This run uses the IHP SG13G2 PDK with a modified .lib file. The gates' delay, capacitance and power values were changed, so the results differ from those of the original IHP SG13G2. The other PDK files (.lef, .gds, wire RC) are unchanged.

[config.mk]
export PLATFORM = ihp-sg13g2
export DESIGN_NAME = vot_resp_check_flat
export DESIGN_NICKNAME = d
export VERILOG_FILES = /design/src/rtl/vot_chk_pkg.sv /design/src/rtl/vot_resp_check_if.sv /design/src/rtl/vot_ref.sv /design/src/rtl/vot_resp_check.sv /design/src/flat_wrapper.sv
export SDC_FILE = /design/constraint.sdc
export NUM_CORES = 1
export LEC_CHECK = 0
export ABC_AREA = 0
export CAP_MARGIN = 25
export CORE_AREA = 20 20 83 86
export DETAILED_ROUTE_END_ITERATION = 12
export DIE_AREA = 0 0 103 106
export DONT_BUFFER_PORTS = 1
export LIB_FILES = /design/modified/sg13g2_stdcell_typ_1p20V_25C.lib
export PLACE_DENSITY = 0.71
export SLEW_MARGIN = 40
export SYNTH_ARGS = -nofsm -noshare
export SYNTH_HDL_FRONTEND = slang
export SYNTH_SLANG_ARGS = --single-unit
[constraint.sdc]
create_clock -name clk -period 1.2 [get_ports clk]
set_clock_uncertainty 0.2 [all_clocks]
set_input_delay 0.06 -clock clk [delete_from_list [all_inputs] [get_ports clk]]
set_output_delay 0.06 -clock clk [all_outputs]
set_load 0.02 [all_outputs]
[src/rtl/vot_chk_pkg.sv]
// Shared definitions for the majority-voter response checker.
package vot_chk_pkg;

  typedef enum logic [1:0] {
    IDLE = 2'd0,
    RUN  = 2'd1,
    DONE = 2'd2
  } state_t;

  // Number of distinct input vectors for an n-input voter.
  function automatic int unsigned num_vec(input int unsigned n);
    return 32'd1 << n;
  endfunction

endpackage

[src/rtl/vot_resp_check_if.sv]
// Stimulus/response and result bundle between a check driver and vot_resp_check.
interface vot_resp_check_if #(
  parameter int unsigned NO_IN = 3
);
  logic             start;
  logic [NO_IN-1:0] stimul;
  logic             stimul_vld;
  logic             vot;
  logic [NO_IN:0]   vec_cnt;
  logic [NO_IN:0]   err_cnt;
  logic             done;
  logic             pass;
  logic [NO_IN-1:0] first_err;
  logic             first_err_vld;

  modport master (
    output start, stimul, stimul_vld, vot,
    input  vec_cnt, err_cnt, done, pass, first_err, first_err_vld
  );

  modport slave (
    input  start, stimul, stimul_vld, vot,
    output vec_cnt, err_cnt, done, pass, first_err, first_err_vld
  );
endinterface

[src/rtl/vot_ref.sv]
// Combinational majority reference: exp_vot is 1 when more than half the inputs are set.
module vot_ref #(
  parameter int unsigned NO_IN = 3
) (
  input  logic [NO_IN-1:0] stimul,
  output logic             exp_vot
);
  localparam int unsigned CW = $clog2(NO_IN + 1);

  logic [CW-1:0] ones;

  always_comb begin
    ones = '0;
    for (int unsigned i = 0; i < NO_IN; i++) begin
      ones = ones + CW'(stimul[i]);
    end
  end

  assign exp_vot = (ones > CW'(NO_IN / 2));
endmodule

[src/rtl/vot_resp_check.sv]
// Checks a majority voter's responses over all 2^NO_IN vectors, counting samples and mismatches.
// Define VOT_CHK_FIRST_ERR_EN to capture the first failing vector of each run.
module vot_resp_check
  import vot_chk_pkg::*;
#(
  parameter int unsigned NO_IN = 3
) (
  input logic             clk,
  input logic             rst,
  vot_resp_check_if.slave bus
);
  localparam int unsigned CNT_W = NO_IN + 1;
  localparam int unsigned NV    = num_vec(NO_IN);

  state_t           state;
  logic [CNT_W-1:0] vec_cnt;
  logic [CNT_W-1:0] err_cnt;
  logic [NV-1:0]    bitmap;
  logic             done;
  logic             pass;

  logic             exp_vot_c;
  logic             mis_c;
  logic             full_c;
  logic [NV-1:0]    bitmap_nxt_c;
  logic [CNT_W-1:0] vec_nxt_c;
  logic [CNT_W-1:0] err_nxt_c;

  vot_ref #(.NO_IN(NO_IN)) u_ref (
    .stimul  (bus.stimul),
    .exp_vot (exp_vot_c)
  );

  // Next values for one accepted sample; counters hold at all-ones.
  always_comb begin
    mis_c        = (bus.vot != exp_vot_c);
    bitmap_nxt_c = bitmap | (NV'(1) << bus.stimul);
    full_c       = &bitmap_nxt_c;
    vec_nxt_c    = (&vec_cnt) ? vec_cnt : vec_cnt + CNT_W'(1);
    err_nxt_c    = (mis_c && !(&err_cnt)) ? err_cnt + CNT_W'(1) : err_cnt;
  end

  always_ff @(posedge clk or posedge rst) begin
    if (rst) begin
      state   <= IDLE;
      vec_cnt <= '0;
      err_cnt <= '0;
      bitmap  <= '0;
      done    <= 1'b0;
      pass    <= 1'b0;
    end else begin
      case (state)
        IDLE, DONE: begin
          // A sample arriving with start is dropped; only the restart counts.
          if (bus.start) begin
            state   <= RUN;
            vec_cnt <= '0;
            err_cnt <= '0;
            bitmap  <= '0;
            done    <= 1'b0;
            pass    <= 1'b0;
          end
        end
        RUN: begin
          if (bus.stimul_vld) begin
            vec_cnt <= vec_nxt_c;
            err_cnt <= err_nxt_c;
            bitmap  <= bitmap_nxt_c;
            if (full_c) begin
              state <= DONE;
              done  <= 1'b1;
              pass  <= (err_nxt_c == '0);
            end
          end
        end
        default: state <= IDLE;
      endcase
    end
  end

  assign bus.vec_cnt = vec_cnt;
  assign bus.err_cnt = err_cnt;
  assign bus.done    = done;
  assign bus.pass    = pass;

`ifdef VOT_CHK_FIRST_ERR_EN
  logic [NO_IN-1:0] first_err;
  logic             first_err_vld;

  // Holds the first mismatching vector until the next restart.
  always_ff @(posedge clk or posedge rst) begin
    if (rst) begin
      first_err     <= '0;
      first_err_vld <= 1'b0;
    end else if ((state != RUN) && bus.start) begin
      first_err     <= '0;
      first_err_vld <= 1'b0;
    end else if ((state == RUN) && bus.stimul_vld && mis_c && !first_err_vld) begin
      first_err     <= bus.stimul;
      first_err_vld <= 1'b1;
    end
  end

  assign bus.first_err     = first_err;
  assign bus.first_err_vld = first_err_vld;
`else
  assign bus.first_err     = '0;
  assign bus.first_err_vld = 1'b0;
`endif

endmodule

[src/flat_wrapper.sv]
// flat-port wrapper written by rule: the top's interface ports become plain ports
module vot_resp_check_flat import vot_chk_pkg::*;
#(
  parameter int unsigned NO_IN = 3
)
  (clk, rst, bus_start, bus_stimul, bus_stimul_vld, bus_vot, bus_vec_cnt, bus_err_cnt, bus_done, bus_pass, bus_first_err, bus_first_err_vld);
  vot_resp_check_if #(.NO_IN(NO_IN)) bus_i ();
  input logic clk;
  input logic rst;
  input wire logic [$bits(bus_i.start)-1:0] bus_start;
  input wire logic [$bits(bus_i.stimul)-1:0] bus_stimul;
  input wire logic [$bits(bus_i.stimul_vld)-1:0] bus_stimul_vld;
  input wire logic [$bits(bus_i.vot)-1:0] bus_vot;
  output wire logic [$bits(bus_i.vec_cnt)-1:0] bus_vec_cnt;
  output wire logic [$bits(bus_i.err_cnt)-1:0] bus_err_cnt;
  output wire logic [$bits(bus_i.done)-1:0] bus_done;
  output wire logic [$bits(bus_i.pass)-1:0] bus_pass;
  output wire logic [$bits(bus_i.first_err)-1:0] bus_first_err;
  output wire logic [$bits(bus_i.first_err_vld)-1:0] bus_first_err_vld;
  assign bus_i.start = bus_start;
  assign bus_i.stimul = bus_stimul;
  assign bus_i.stimul_vld = bus_stimul_vld;
  assign bus_i.vot = bus_vot;
  assign bus_vec_cnt = bus_i.vec_cnt;
  assign bus_err_cnt = bus_i.err_cnt;
  assign bus_done = bus_i.done;
  assign bus_pass = bus_i.pass;
  assign bus_first_err = bus_i.first_err;
  assign bus_first_err_vld = bus_i.first_err_vld;
  vot_resp_check #(.NO_IN(NO_IN)) u_core (.clk(clk), .rst(rst), .bus(bus_i));
endmodule
[ihp-sg13g2_excerpts/config.mk]
# From ihp-sg13g2/config.mk (excerpt)
# A value set with ?= is a default, which the design's own settings replace.
export DONT_USE_CELLS += \
sg13g2_lgcp_1 \
sg13g2_sighold \
sg13g2_slgcp_1 \
sg13g2_dfrbp_2
export MIN_ROUTING_LAYER    ?= Metal2
export MAX_ROUTING_LAYER    ?= Metal5
[ihp-sg13g2_excerpts/tech.lef]
# From ihp-sg13g2/lef/sg13g2_tech.lef (excerpt)
LAYER Metal2
  TYPE ROUTING ;
  DIRECTION VERTICAL ;
  PITCH 0.48 ;
  WIDTH 0.20 ;
END Metal2
LAYER Metal3
  TYPE ROUTING ;
  DIRECTION HORIZONTAL ;
  PITCH 0.42 ;
  WIDTH 0.20 ;
END Metal3
LAYER Metal4
  TYPE ROUTING ;
  DIRECTION VERTICAL ;
  PITCH 0.48 ;
  WIDTH 0.20 ;
END Metal4
LAYER Metal5
  TYPE ROUTING ;
  DIRECTION HORIZONTAL ;
  PITCH 0.42 ;
  WIDTH 0.20 ;
END Metal5
# From ihp-sg13g2/lef/sg13g2_stdcell.lef (excerpt)
SITE CoreSite
  CLASS CORE ;
  SIZE 0.48 BY 3.78 ;
END CoreSite
[ihp-sg13g2_excerpts/setRC.tcl]
# From ihp-sg13g2/setRC.tcl (excerpt)
# kohm/um and pF/um, for estimates until the routed wires are extracted.
set_layer_rc -layer Metal2 -resistance 2.53519E-03 -capacitance 1.69121E-04
set_layer_rc -layer Metal3 -resistance 1.54329E-03 -capacitance 1.82832E-04
set_layer_rc -layer Metal4 -resistance 6.31424E-04 -capacitance 1.66454E-04
set_layer_rc -layer Metal5 -resistance 6.84051E-04 -capacitance 8.57431E-05
set_wire_rc -signal -resistance 2.07259E-03 -capacitance 1.73072E-04
set_wire_rc -clock -resistance 2.48603E-03 -capacitance 1.44812E-04
[ihp-sg13g2_excerpts/modified/cells.lib]
/* Modified .lib (not the original IHP SG13G2 values) */
/* An excerpt, not the whole library; the values are the modified ones that the flow read. It holds,
   for a selection of cell families, the type with the most instances after synthesis. It also
   covers part of the worst setup path after synthesis. Delay tables are given for some arcs of that
   path, cut to the rows and columns near its slews and loads. Of an arc's conditions, only those
   that set its delay on the path are kept. The other tables are samples, cut to their first index
   points. Other cells, attributes and tables are omitted. */
/* /design/modified/sg13g2_stdcell_typ_1p20V_25C.lib (modified) */
library (sg13g2_stdcell_typ_1p20V_25C) {
  delay_model : table_lookup;
  capacitive_load_unit (1,pf);
  leakage_power_unit : "1pW";
  time_unit : "1ns";
  voltage_unit : "1V";
  input_threshold_pct_fall : 50;
  input_threshold_pct_rise : 50;
  nom_voltage : 1.2;
  output_threshold_pct_fall : 50;
  output_threshold_pct_rise : 50;
  slew_lower_threshold_pct_fall : 20;
  slew_lower_threshold_pct_rise : 20;
  slew_upper_threshold_pct_fall : 80;
  slew_upper_threshold_pct_rise : 80;
  power_lut_template (POWER_7x7ds1) {
    variable_1 : input_transition_time;
    variable_2 : total_output_net_capacitance;
  }
  lu_table_template (TIMING_DELAY_7x7ds1) {
    variable_1 : input_net_transition;
    variable_2 : total_output_net_capacitance;
  }
  power_lut_template (passive_POWER_7x1ds1) {
    variable_1 : input_transition_time;
  }
  cell (sg13g2_a21oi_1) {
    area : 9.072;
    cell_leakage_power : 114.477;
    pin (Y) {
      direction : "output";
      function : "!((A1*A2)+B1)";
    }
    pin (A1) {
      direction : "input";
      capacitance : 0.00262211;
    }
    pin (A2) {
      direction : "input";
      capacitance : 0.00265306;
    }
    pin (B1) {
      direction : "input";
      capacitance : 0.00250411;
    }
  }
  cell (sg13g2_a21oi_2) {
    area : 14.5152;
    pin (Y) {
      direction : "output";
      function : "!((A1*A2)+B1)";
      timing () {
        related_pin : "A1";
        timing_sense : negative_unate;
        timing_type : combinational;
        cell_rise (TIMING_DELAY_7x7ds1) {
          index_1 ("0.0186, 0.0966");
          index_2 ("0.001, 0.0468");
          values ( \
            "0.0422623, 0.176735", \
            "0.0666249, 0.208784" \
          );
        }
      }
    }
    pin (A1) {
      direction : "input";
      capacitance : 0.00505734;
    }
    pin (A2) {
      direction : "input";
      capacitance : 0.00528984;
    }
    pin (B1) {
      direction : "input";
      capacitance : 0.0049069;
    }
  }
  cell (sg13g2_a221oi_1) {
    area : 14.5152;
    pin (Y) {
      direction : "output";
      function : "!((A1*A2)+(B1*B2)+C1)";
      timing () {
        related_pin : "A2";
        timing_sense : negative_unate;
        timing_type : combinational;
        when : "(A1 * B1 * !B2 * !C1)";
        cell_rise (TIMING_DELAY_7x7ds1) {
          index_1 ("0.0186, 0.0966");
          index_2 ("0.001, 0.0234");
          values ( \
            "0.117435, 0.315096", \
            "0.147399, 0.346305" \
          );
        }
      }
    }
    pin (A1) {
      direction : "input";
      capacitance : 0.0025809;
    }
    pin (A2) {
      direction : "input";
      capacitance : 0.00261215;
    }
    pin (B1) {
      direction : "input";
      capacitance : 0.00254434;
    }
    pin (B2) {
      direction : "input";
      capacitance : 0.00262791;
    }
    pin (C1) {
      direction : "input";
      capacitance : 0.00248463;
    }
  }
  cell (sg13g2_and2_1) {
    area : 9.072;
    cell_leakage_power : 96.327;
    pin (X) {
      direction : "output";
      function : "(A*B)";
      timing () {
        related_pin : "A";
        timing_sense : positive_unate;
        timing_type : combinational;
        cell_rise (TIMING_DELAY_7x7ds1) {
          index_1 ("0.0186, 0.0966, 0.174");
          index_2 ("0.001, 0.0234");
          values ( \
            "0.0490601, 0.0999607", \
            "0.0728805, 0.124501", \
            "0.0885121, 0.140744" \
          );
        }
      }
      internal_power () {
        related_pin : "B";
        rise_power (POWER_7x7ds1) {
          index_1 ("0.0186, 0.0966");
          index_2 ("0.001, 0.0234, 0.039");
          values ( \
            "0.00802574, 0.00843911, 0.00844152", \
            "0.00777254, 0.00814257, 0.00824151" \
          );
        }
      }
    }
    pin (A) {
      direction : "input";
      capacitance : 0.00244086;
    }
    pin (B) {
      direction : "input";
      capacitance : 0.00243468;
    }
  }
  cell (sg13g2_buf_1) {
    area : 7.2576;
    cell_leakage_power : 82.7377;
    pin (X) {
      direction : "output";
      function : "A";
      timing () {
        related_pin : "A";
        timing_sense : positive_unate;
        timing_type : combinational;
        cell_rise (TIMING_DELAY_7x7ds1) {
          index_1 ("0.0186, 0.0966, 0.174");
          index_2 ("0.001, 0.0234");
          values ( \
            "0.0457248, 0.10609", \
            "0.0763364, 0.13729", \
            "0.095485, 0.157117" \
          );
        }
      }
    }
    pin (A) {
      direction : "input";
      capacitance : 0.00215022;
    }
  }
  cell (sg13g2_dfrbpq_1) {
    area : 48.9888;
    cell_leakage_power : 357.361;
    pin (Q) {
      direction : "output";
      function : "IQ";
      timing () {
        related_pin : "CLK";
        timing_sense : non_unate;
        timing_type : rising_edge;
        cell_rise (TIMING_DELAY_7x7ds1) {
          index_1 ("0.0186, 0.0966, 0.174");
          index_2 ("0.0234, 0.039");
          values ( \
            "0.254789, 0.304603", \
            "0.298657, 0.348604", \
            "0.328037, 0.377972" \
          );
        }
      }
    }
    pin (CLK) {
      direction : "input";
      capacitance : 0.00216035;
      internal_power () {
        rise_power (passive_POWER_7x1ds1) {
          index_1 ("0.0186, 0.0966, 0.174");
          values ( \
            "0.0169016, 0.0163106, 0.016351" \
          );
        }
      }
    }
    pin (D) {
      direction : "input";
      capacitance : 0.0011073;
    }
    pin (RESET_B) {
      direction : "input";
      capacitance : 0.00396759;
    }
    ff (IQ,IQN) {
      clear : "RESET_B'";
      clocked_on : "CLK";
      next_state : "D";
    }
  }
  cell (sg13g2_inv_1) {
    area : 5.4432;
    cell_leakage_power : 59.853;
    pin (Y) {
      direction : "output";
      function : "!(A)";
      timing () {
        related_pin : "A";
        timing_sense : negative_unate;
        timing_type : combinational;
        cell_fall (TIMING_DELAY_7x7ds1) {
          index_1 ("0.0966, 0.174");
          index_2 ("0.001, 0.0234, 0.039");
          values ( \
            "0.0261916, 0.077781, 0.102618", \
            "0.0332685, 0.100251, 0.129474" \
          );
        }
      }
    }
    pin (A) {
      direction : "input";
      capacitance : 0.0025807;
    }
  }
  cell (sg13g2_mux2_1) {
    area : 18.144;
    cell_leakage_power : 273.436;
    pin (X) {
      direction : "output";
      function : "(!S*A0)+(S*A1)";
      timing () {
        related_pin : "A0";
        timing_sense : positive_unate;
        timing_type : combinational;
        cell_rise (TIMING_DELAY_7x7ds1) {
          index_1 ("0.0186, 0.0966");
          index_2 ("0.001, 0.0234, 0.039");
          values ( \
            "0.0482127, 0.0913093, 0.118398", \
            "0.0698852, 0.113185, 0.140333" \
          );
        }
      }
    }
    pin (A0) {
      direction : "input";
      capacitance : 0.00266933;
    }
    pin (A1) {
      direction : "input";
      capacitance : 0.00276923;
    }
    pin (S) {
      direction : "input";
      capacitance : 0.0048483;
    }
  }
  cell (sg13g2_nand2_1) {
    area : 7.2576;
    cell_leakage_power : 70.6837;
    pin (Y) {
      direction : "output";
      function : "!(A*B)";
      timing () {
        related_pin : "B";
        timing_sense : negative_unate;
        timing_type : combinational;
        cell_fall (TIMING_DELAY_7x7ds1) {
          index_1 ("0.0186, 0.0966");
          index_2 ("0.001, 0.0234");
          values ( \
            "0.0280487, 0.10254", \
            "0.0477555, 0.132048" \
          );
        }
      }
    }
    pin (A) {
      direction : "input";
      capacitance : 0.00256848;
    }
    pin (B) {
      direction : "input";
      capacitance : 0.00265053;
    }
  }
  cell (sg13g2_nor2_1) {
    area : 7.2576;
    cell_leakage_power : 111.117;
    pin (Y) {
      direction : "output";
      function : "!(A+B)";
      timing () {
        related_pin : "A";
        timing_sense : negative_unate;
        timing_type : combinational;
        cell_rise (TIMING_DELAY_7x7ds1) {
          index_1 ("0.0186, 0.0966");
          index_2 ("0.001, 0.0234");
          values ( \
            "0.0285246, 0.117584", \
            "0.0446152, 0.138747" \
          );
        }
      }
      internal_power () {
        related_pin : "B";
        rise_power (POWER_7x7ds1) {
          index_1 ("0.0186, 0.0966, 0.174");
          index_2 ("0.001, 0.0234");
          values ( \
            "0.00300584, 0.00356805", \
            "0.00289359, 0.00322721", \
            "0.00310094, 0.00319745" \
          );
        }
      }
    }
    pin (A) {
      direction : "input";
      capacitance : 0.00297987;
    }
    pin (B) {
      direction : "input";
      capacitance : 0.00286068;
    }
  }
  cell (sg13g2_o21ai_1) {
    area : 9.072;
    cell_leakage_power : 117.775;
    pin (Y) {
      direction : "output";
      function : "!((A1+A2)*B1)";
      timing () {
        related_pin : "A1";
        timing_sense : negative_unate;
        timing_type : combinational;
        cell_rise (TIMING_DELAY_7x7ds1) {
          index_1 ("0.0186, 0.0966");
          index_2 ("0.001, 0.0234");
          values ( \
            "0.0427786, 0.143121", \
            "0.0610229, 0.16386" \
          );
        }
      }
    }
    pin (A1) {
      direction : "input";
      capacitance : 0.00370871;
    }
    pin (A2) {
      direction : "input";
      capacitance : 0.00367466;
    }
    pin (B1) {
      direction : "input";
      capacitance : 0.00353059;
    }
  }
  cell (sg13g2_or4_1) {
    area : 14.5152;
    cell_leakage_power : 119.145;
    pin (X) {
      direction : "output";
      function : "(A+B+C+D)";
      timing () {
        related_pin : "A";
        timing_sense : positive_unate;
        timing_type : combinational;
        cell_fall (TIMING_DELAY_7x7ds1) {
          index_1 ("0.0186, 0.0966");
          index_2 ("0.001, 0.0234");
          values ( \
            "0.216137, 0.317019", \
            "0.246512, 0.347369" \
          );
        }
      }
    }
    pin (A) {
      direction : "input";
      capacitance : 0.00253609;
    }
    pin (B) {
      direction : "input";
      capacitance : 0.00244721;
    }
    pin (C) {
      direction : "input";
      capacitance : 0.0024151;
    }
    pin (D) {
      direction : "input";
      capacitance : 0.00233464;
    }
  }
  cell (sg13g2_tielo) {
    area : 7.2576;
    cell_leakage_power : 43.9645;
    pin (L_LO) {
      direction : "output";
      function : "0";
    }
  }
  cell (sg13g2_xor2_1) {
    area : 14.5152;
    cell_leakage_power : 205.147;
    pin (X) {
      direction : "output";
      function : "(A^B)";
      timing () {
        related_pin : "A";
        timing_sense : non_unate;
        timing_type : combinational;
        cell_rise (TIMING_DELAY_7x7ds1) {
          index_1 ("0.0186, 0.0966, 0.174");
          index_2 ("0.001, 0.0234, 0.039");
          values ( \
            "0.0387593, 0.12584, 0.185482", \
            "0.0576441, 0.147686, 0.207522", \
            "0.069201, 0.166076, 0.226412" \
          );
        }
      }
    }
    pin (A) {
      direction : "input";
      capacitance : 0.00551546;
    }
    pin (B) {
      direction : "input";
      capacitance : 0.00493019;
    }
  }
}
Results with the modified .lib:
# Yosys cells after proc, flatten, opt, wreduce, memory -nomap -nowiden
# Cells that the tools add are included.
# op_classes
n_mux,21
n_reduce_logical,13
n_eq_ne,7
n_addsub,4
magnitude_cmp,1
bitwise,1
shift,1
# op_table
operator,n
two-way mux 4 bit,5
two-way mux 8 bit,2
case mux 4 bit (2 select lines),2
case mux 8 bit (2 select lines),1
AND reduction 4 bit,4
adder 4 x 1 -> 4 bit (second input constant),2
bitwise OR 8 bit,1
AND reduction 8 bit,1
left shift 1 x 3 -> 8 bit (first input constant),1
two-way mux 2 bit,3
!= test 2 bit (second input constant),3
AND reduction 3 bit,2
two-way mux 1 bit,5
zero test 4 bit,1
case mux 1 bit (2 select lines),2
case mux 2 bit (2 select lines),1
adder 1 x 1 -> 2 bit,1
adder 2 x 1 -> 2 bit,1
== test 2 x 1 -> 1 bit (second input constant),1
== test 2 bit (second input constant),1
> comparator 2 x 1 -> 1 bit (second input constant),1
zero test 2 bit,1
!= test 2 x 1 -> 1 bit (second input constant),1
nonzero test 2 bit,1
4 further kinds,4
# totals
register_bits,20
word_cells,54
output_inout_bits,14
input_bits,8

# Logic depth before layout (Yosys ltp)
# logic_depth
ltp_word,10
ltp_mapped,6

# Hierarchy
# A second synthesis with hierarchy kept.
# unflattened
cells_unflattened,122
hier_area_um2,1926.8
# modules_own_cells
mod,cells_each,n_inst,area_each_um2
vot_resp_check,119,1,1894.1
vot_ref,3,1,32.7

# Least setup slack after synthesis
# Ideal clock, no wire load.
# synth_path
kind,register to register
startpoint,"reg u_core.err_cnt[0], in the netlist u_core.bus.err_cnt[0]"
endpoint,"reg u_core.err_cnt[2], in the netlist u_core.bus.err_cnt[2]"
arrival_time_ps,835
stages_incl_launch_ff,6
required_time_ps,843
setup_slack_ps,7
path_cell_list,dfrbpq_1 > inv_1 > or4_1 > a21oi_2 > nand2_1 > a221oi_1
# synth_between
elab_chain_len,6
word_cells_on_any_way,7
cone_classes,add/sub (1); mux (3); reduce/logical (3)
# synth_lines
item,line,rtl
from (decl),vot_resp_check.sv:17,logic [CNT_W-1:0] err_cnt;
from (signal assigned),vot_resp_check.sv:67,err_cnt <= err_nxt_c;
"parallel branches: the longest is 3 deep, another holds adder 4 x 1 -> 4 bit",--,
two-way mux 4 bit (*),vot_resp_check.sv:40,err_nxt_c = (mis_c && !(&err_cnt)) ? err_cnt + CNT_W'(1) : err_cnt;
two-way mux 4 bit (*),vot_resp_check.sv:65,if (bus.stimul_vld) begin
case mux 4 bit (2 select lines) (*),vot_resp_check.sv:52,case (state)
# Mark *: on every way between the ends. The select of a mux whose other input is x is not followed.
# A chain may end at the register's enable or synchronous reset.

# Worst setup path in the final report
# layout_path
startpoint,in bus_vot
endpoint,"reg u_core.err_cnt[1], in the netlist u_core.bus.err_cnt[1]"
# layout_between
elab_chain_len,5
# layout_lines
item,line,rtl
from (decl),flat_wrapper.sv:13,input wire logic [$bits(bus_i.vot)-1:0] bus_vot;
!= test 1 bit,vot_resp_check.sv:36,mis_c = (bus.vot != exp_vot_c);
logical AND 1 bit,vot_resp_check.sv:40,
two-way mux 4 bit,vot_resp_check.sv:40,
two-way mux 4 bit,vot_resp_check.sv:65,
case mux 4 bit (2 select lines),vot_resp_check.sv:52,
# No other way between the ends. The select of a mux whose other input is x is not followed.

# Cells and area after synthesis, for the excerpt's cell types
# synth_cells_by_type
cell_type,n,area_um2
dfrbpq_1,20,979.8
nor2_1,16,116.1
and2_1,12,108.9
o21ai_1,11,99.8
a21oi_1,10,90.7
inv_1,8,43.5
nand2_1,6,43.5
a221oi_1,5,72.6
buf_1,5,36.3
mux2_1,2,36.3
a21oi_2,2,29.0
xor2_1,2,29.0
or4_1,1,14.5
tielo,1,7.3
types not in the excerpt (11),26,272.1
all cells,127,1979.4

# Worst setup path after synthesis, arc by arc
# Ideal clock, no wire load.
# synth_path_start
kind,register to register
launch_clock_arrival_ns,0.0000
# synth_arcs
cell_type,pins,edge_in_out,in_slew_ns,fanout,output_load_pF,cell_delay_ns,out_arrival_ns
dfrbpq_1,CLK to Q,rise to rise,0.0000,6,0.0330,0.2750,0.2750
inv_1,A to Y,rise to fall,0.1629,2,0.0052,0.0443,0.3193
or4_1,A to X,fall to fall,0.0314,1,0.0051,0.2396,0.5589
a21oi_2,A1 to Y,fall to rise,0.0566,5,0.0147,0.0955,0.6544
nand2_1,B to Y,rise to fall,0.0939,1,0.0026,0.0530,0.7074
a221oi_1,A2 to Y,fall to rise,0.0434,1,0.0011,0.1278,0.8352
# synth_path_end
arrival_time_ns,0.8352
required_time_ns,0.8426
setup_slack_ns,0.0074

Results with the modified .lib:
==> impl_metrics.csv <==
group,metric,value,unit
clock_network,clkTransAtPathRegs,0.06,ns
detailed_routing,vias,964,
placed_design,io_buffer_count,0,
sta,max_freq,0.8451,GHz
sta,relSlewSlack,91.39,%
pwr,seqPwrFrac,67.9,%
synth,ys_types,25,
synth,yosysWarnings,1,
flow_run,max-cap-violations,0,
placed_design,gp_congestion,0.4873,
worst_hold_path,hold_class,"input port to flop",
setup_path,cp-startpoint,"bus_vot",
floorplanning,pin_count,22,
global_routing,track_usage,5.327,%
clock_network,numCtsBuffers,5,
sta,setup_ws,0.01678,ns
synth,ys_ff_latch,20,
final_layout,layout_commonest_cell,"dfrbpq_1",
sta,period_share,98.60,%
detailed_routing,drt-pass1-iter-count,4,
sta,finalSetupViolCount,0,
detailed_routing,drt_iter0_drc,76,
setup_path,r2r_start,"u_core.bus.err_cnt[0]",
detailed_routing,wl_per_cell,25.22,µm
final_layout,area_growth,17.05,%
final_layout,final_cell_area,2317,µm²
placed_design,placed_cells,134,
final_layout,n_fill_cell,197,
pwr,power.leakage,81.46,nW
worst_hold_path,min_from,"bus_stimul[1]",
final_layout,register_area,981.6,µm²
synth,syn_inst,127,
clock_network,clk_latency,0.17,ns
floorplanning,coreArea,3774,µm²
final_layout,antenna_cells,0,
global_routing,grt_pass1_vias,999,
setup_path,worst-endpoint-required,1.03,ns
detailed_routing,vias_per_cell,6.179,
clock_network,cts_tree,"built",
sta,drv_slew,0,
synth,syn_area_per_cell,15.59,µm²
placed_design,hpwl,2758,µm
detailed_routing,route.detailed.drc,0,
synth,ys_seq_area_share,49.50,%
global_routing,grt_pass1_wl,6271,µm
sta,hold_viol,0,
floorplanning,initial_utilization,52.45,%
floorplanning,die_w,103,µm
sta,worst_pin_slew,0.2160,ns
synth,syn_area,1980,µm²
pwr,p_clk_share,8.2,%
clock_network,clockBufferDepth,2,
floorplanning,rows,16,
floorplanning,tap_cells,0,
pwr,switching_share,20.85,%
clock_network,cts_sinks,20,
floorplanning,dieArea,10920,µm²
setup_path,endpoint_kind,"flop",
status,status,"finished, final reports clean",
global_routing,grt_max_degree,9,
pwr,p_comb_share,23.9,%
global_routing,antenna_found_initial,0,
pwr,peakVddDrop,11.03,mV
final_layout,multi_input_area,894.5,µm²
final_layout,layout-drive-gt1-share,6.410,%
setup_path,path_max_fanout,4,
placed_design,pre_cts_slack,0.03305,ns
clock_network,cts_root_buf,"buf_2",
setup_path,crit_arrival,1.02,ns
sta,hold_slack,0.006733,ns
clock_network,htreeDepth,2,
floorplanning,die_h,106,µm
global_routing,globalRouteOverflowTotal,0,
sta,fin_crit,1.183,ns
final_layout,final_nets,166,
sta,drv_fanout,0,
detailed_routing,postRouteAntennaNets,0,
placed_design,place_area,2014,µm²
final_layout,layoutNonFillerInstCount,156,
pwr,p_int,0.002561,W
setup_path,critPathLaunchType,"input port",
detailed_routing,routed_wl,3934,µm
setup_path,criticalPathCategory,"input port to flop",
pwr,p_switching,0.0006748,W
pwr,pwr_density_cell,1397,nW/µm²
final_layout,layout.cells.most_common_list,"dfrbpq_1, nor2_1, dlygate4sd3_1",
-- flip-flops by register name (all words and copies together), names as in the netlist --
signal / count
u_core.bus.pass: 1
u_core.bus.vec_cnt: 4
u_core.bus.err_cnt: 4
u_core.bus.done: 1
u_core.state: 2
u_core.bitmap: 8
-- worst max-delay path, stage by stage --
cell,delay [ns]
dlygate4sd3_1,0.37
or4_1,0.25
a21oi_2,0.11
buf_1,0.10
o21ai_1,0.06
a21oi_2,0.07
-- cell type report --
type	instances	area share, %
sequential	20	42.36
tie	4	1.253
multi-input combinational	92	38.61
inverter	8	1.879
timing repair buffer	27	13.94
clock buffer	5	1.958
-- synthesized netlist by cell type --
library cell | number | area share [%]
a21oi_1 | 10 | 4.6
a21oi_2 | 2 | 1.5
a221oi_1 | 5 | 3.7
a22oi_1 | 2 | 1.1
and2_1 | 12 | 5.5
and3_1 | 1 | 0.64
and4_1 | 1 | 0.73
buf_1 | 5 | 1.8
buf_8 | 1 | 1.2
dfrbpq_1 | 20 | 49
inv_1 | 8 | 2.2
mux2_1 | 2 | 1.8
nand2_1 | 6 | 2.2
nand2_2 | 1 | 0.55
nand2b_1 | 3 | 1.4
nand3_1 | 4 | 1.8
nand4_1 | 3 | 1.6
nor2_1 | 16 | 5.9
nor2b_1 | 8 | 3.7
nor3_1 | 1 | 0.46
nor4_1 | 1 | 0.55
o21ai_1 | 11 | 5.0
or4_1 | 1 | 0.73
tielo | 1 | 0.37
xor2_1 | 2 | 1.5
-- logic make-up (layout without fill, tap and decap cells) --
kind of cell,Yosys count,in the layout,synth area share (%)
xor gates and xnor gates,2,2,1.467
other,1,4,0.3667
muxes,2,2,1.833
AOI/OAI and AO/OA,30,30,15.85
buffers and inverters,14,40,5.225
DFF,20,20,49.50
and+or+nand+nor,58,58,25.76
-- per-layer routing --
layer / wire (µm) / vias to the layer above / global-route usage (%)
Metal4: 127 / 0 / 0
Metal5: 0 / - / 0
Metal2: 2137 / 446 / 14.67
Metal3: 1668 / 12 / 7.702
Metal1: - / 506 / -
-- through the flow --
step	TNS (ns)	utilization [%]	total power, W
floorplan	0	-	0.002708
global placement	0	53.37	0.002886
CTS	0	60.62	0.003221
detailed placement	0	53.37	0.002909
global route	-0.004180	61.39	0.003376
finish	0	61.39	0.003236
-- path summary, 6_finish.rpt --
check | endpoint | slack, ns | cells past startpoint
setup / recovery | u_core.bus.err_cnt[1] | 0.02 | 6
hold / removal | u_core.bus.done | 0.007 | 5
setup reg to reg | u_core.bus.err_cnt[1] | 0.06 | 6
hold reg to reg | u_core.bitmap[6] | 0.12 | 2
max in group asynchronous | u_core.state[0] | 0.31 | 3
min in group asynchronous | u_core.bus.done | 0.25 | 2
-- power by group through the flow --
stage | clock, W | combinational [W] | sequential, W
2_1_floorplan | 0 | 0.000498 | 0.00221
4_1_cts | 0.000271 | 0.000751 | 0.00220
6_report | 0.000264 | 0.000774 | 0.00220
3_5_place_dp | 0 | 0.000688 | 0.00222
3_3_place_gp | 0 | 0.000677 | 0.00221
5_1_grt | 0.000298 | 0.000849 | 0.00223
-- what timing repair did --
action	in CTS	in global routing
setup endpoints to repair	0	1
resized for setup	0	2
endpoints found under the hold margin	25	0
setup buffers	0	3
hold buffers	14	0
Note: power is estimated with default switching activity, not from simulation.
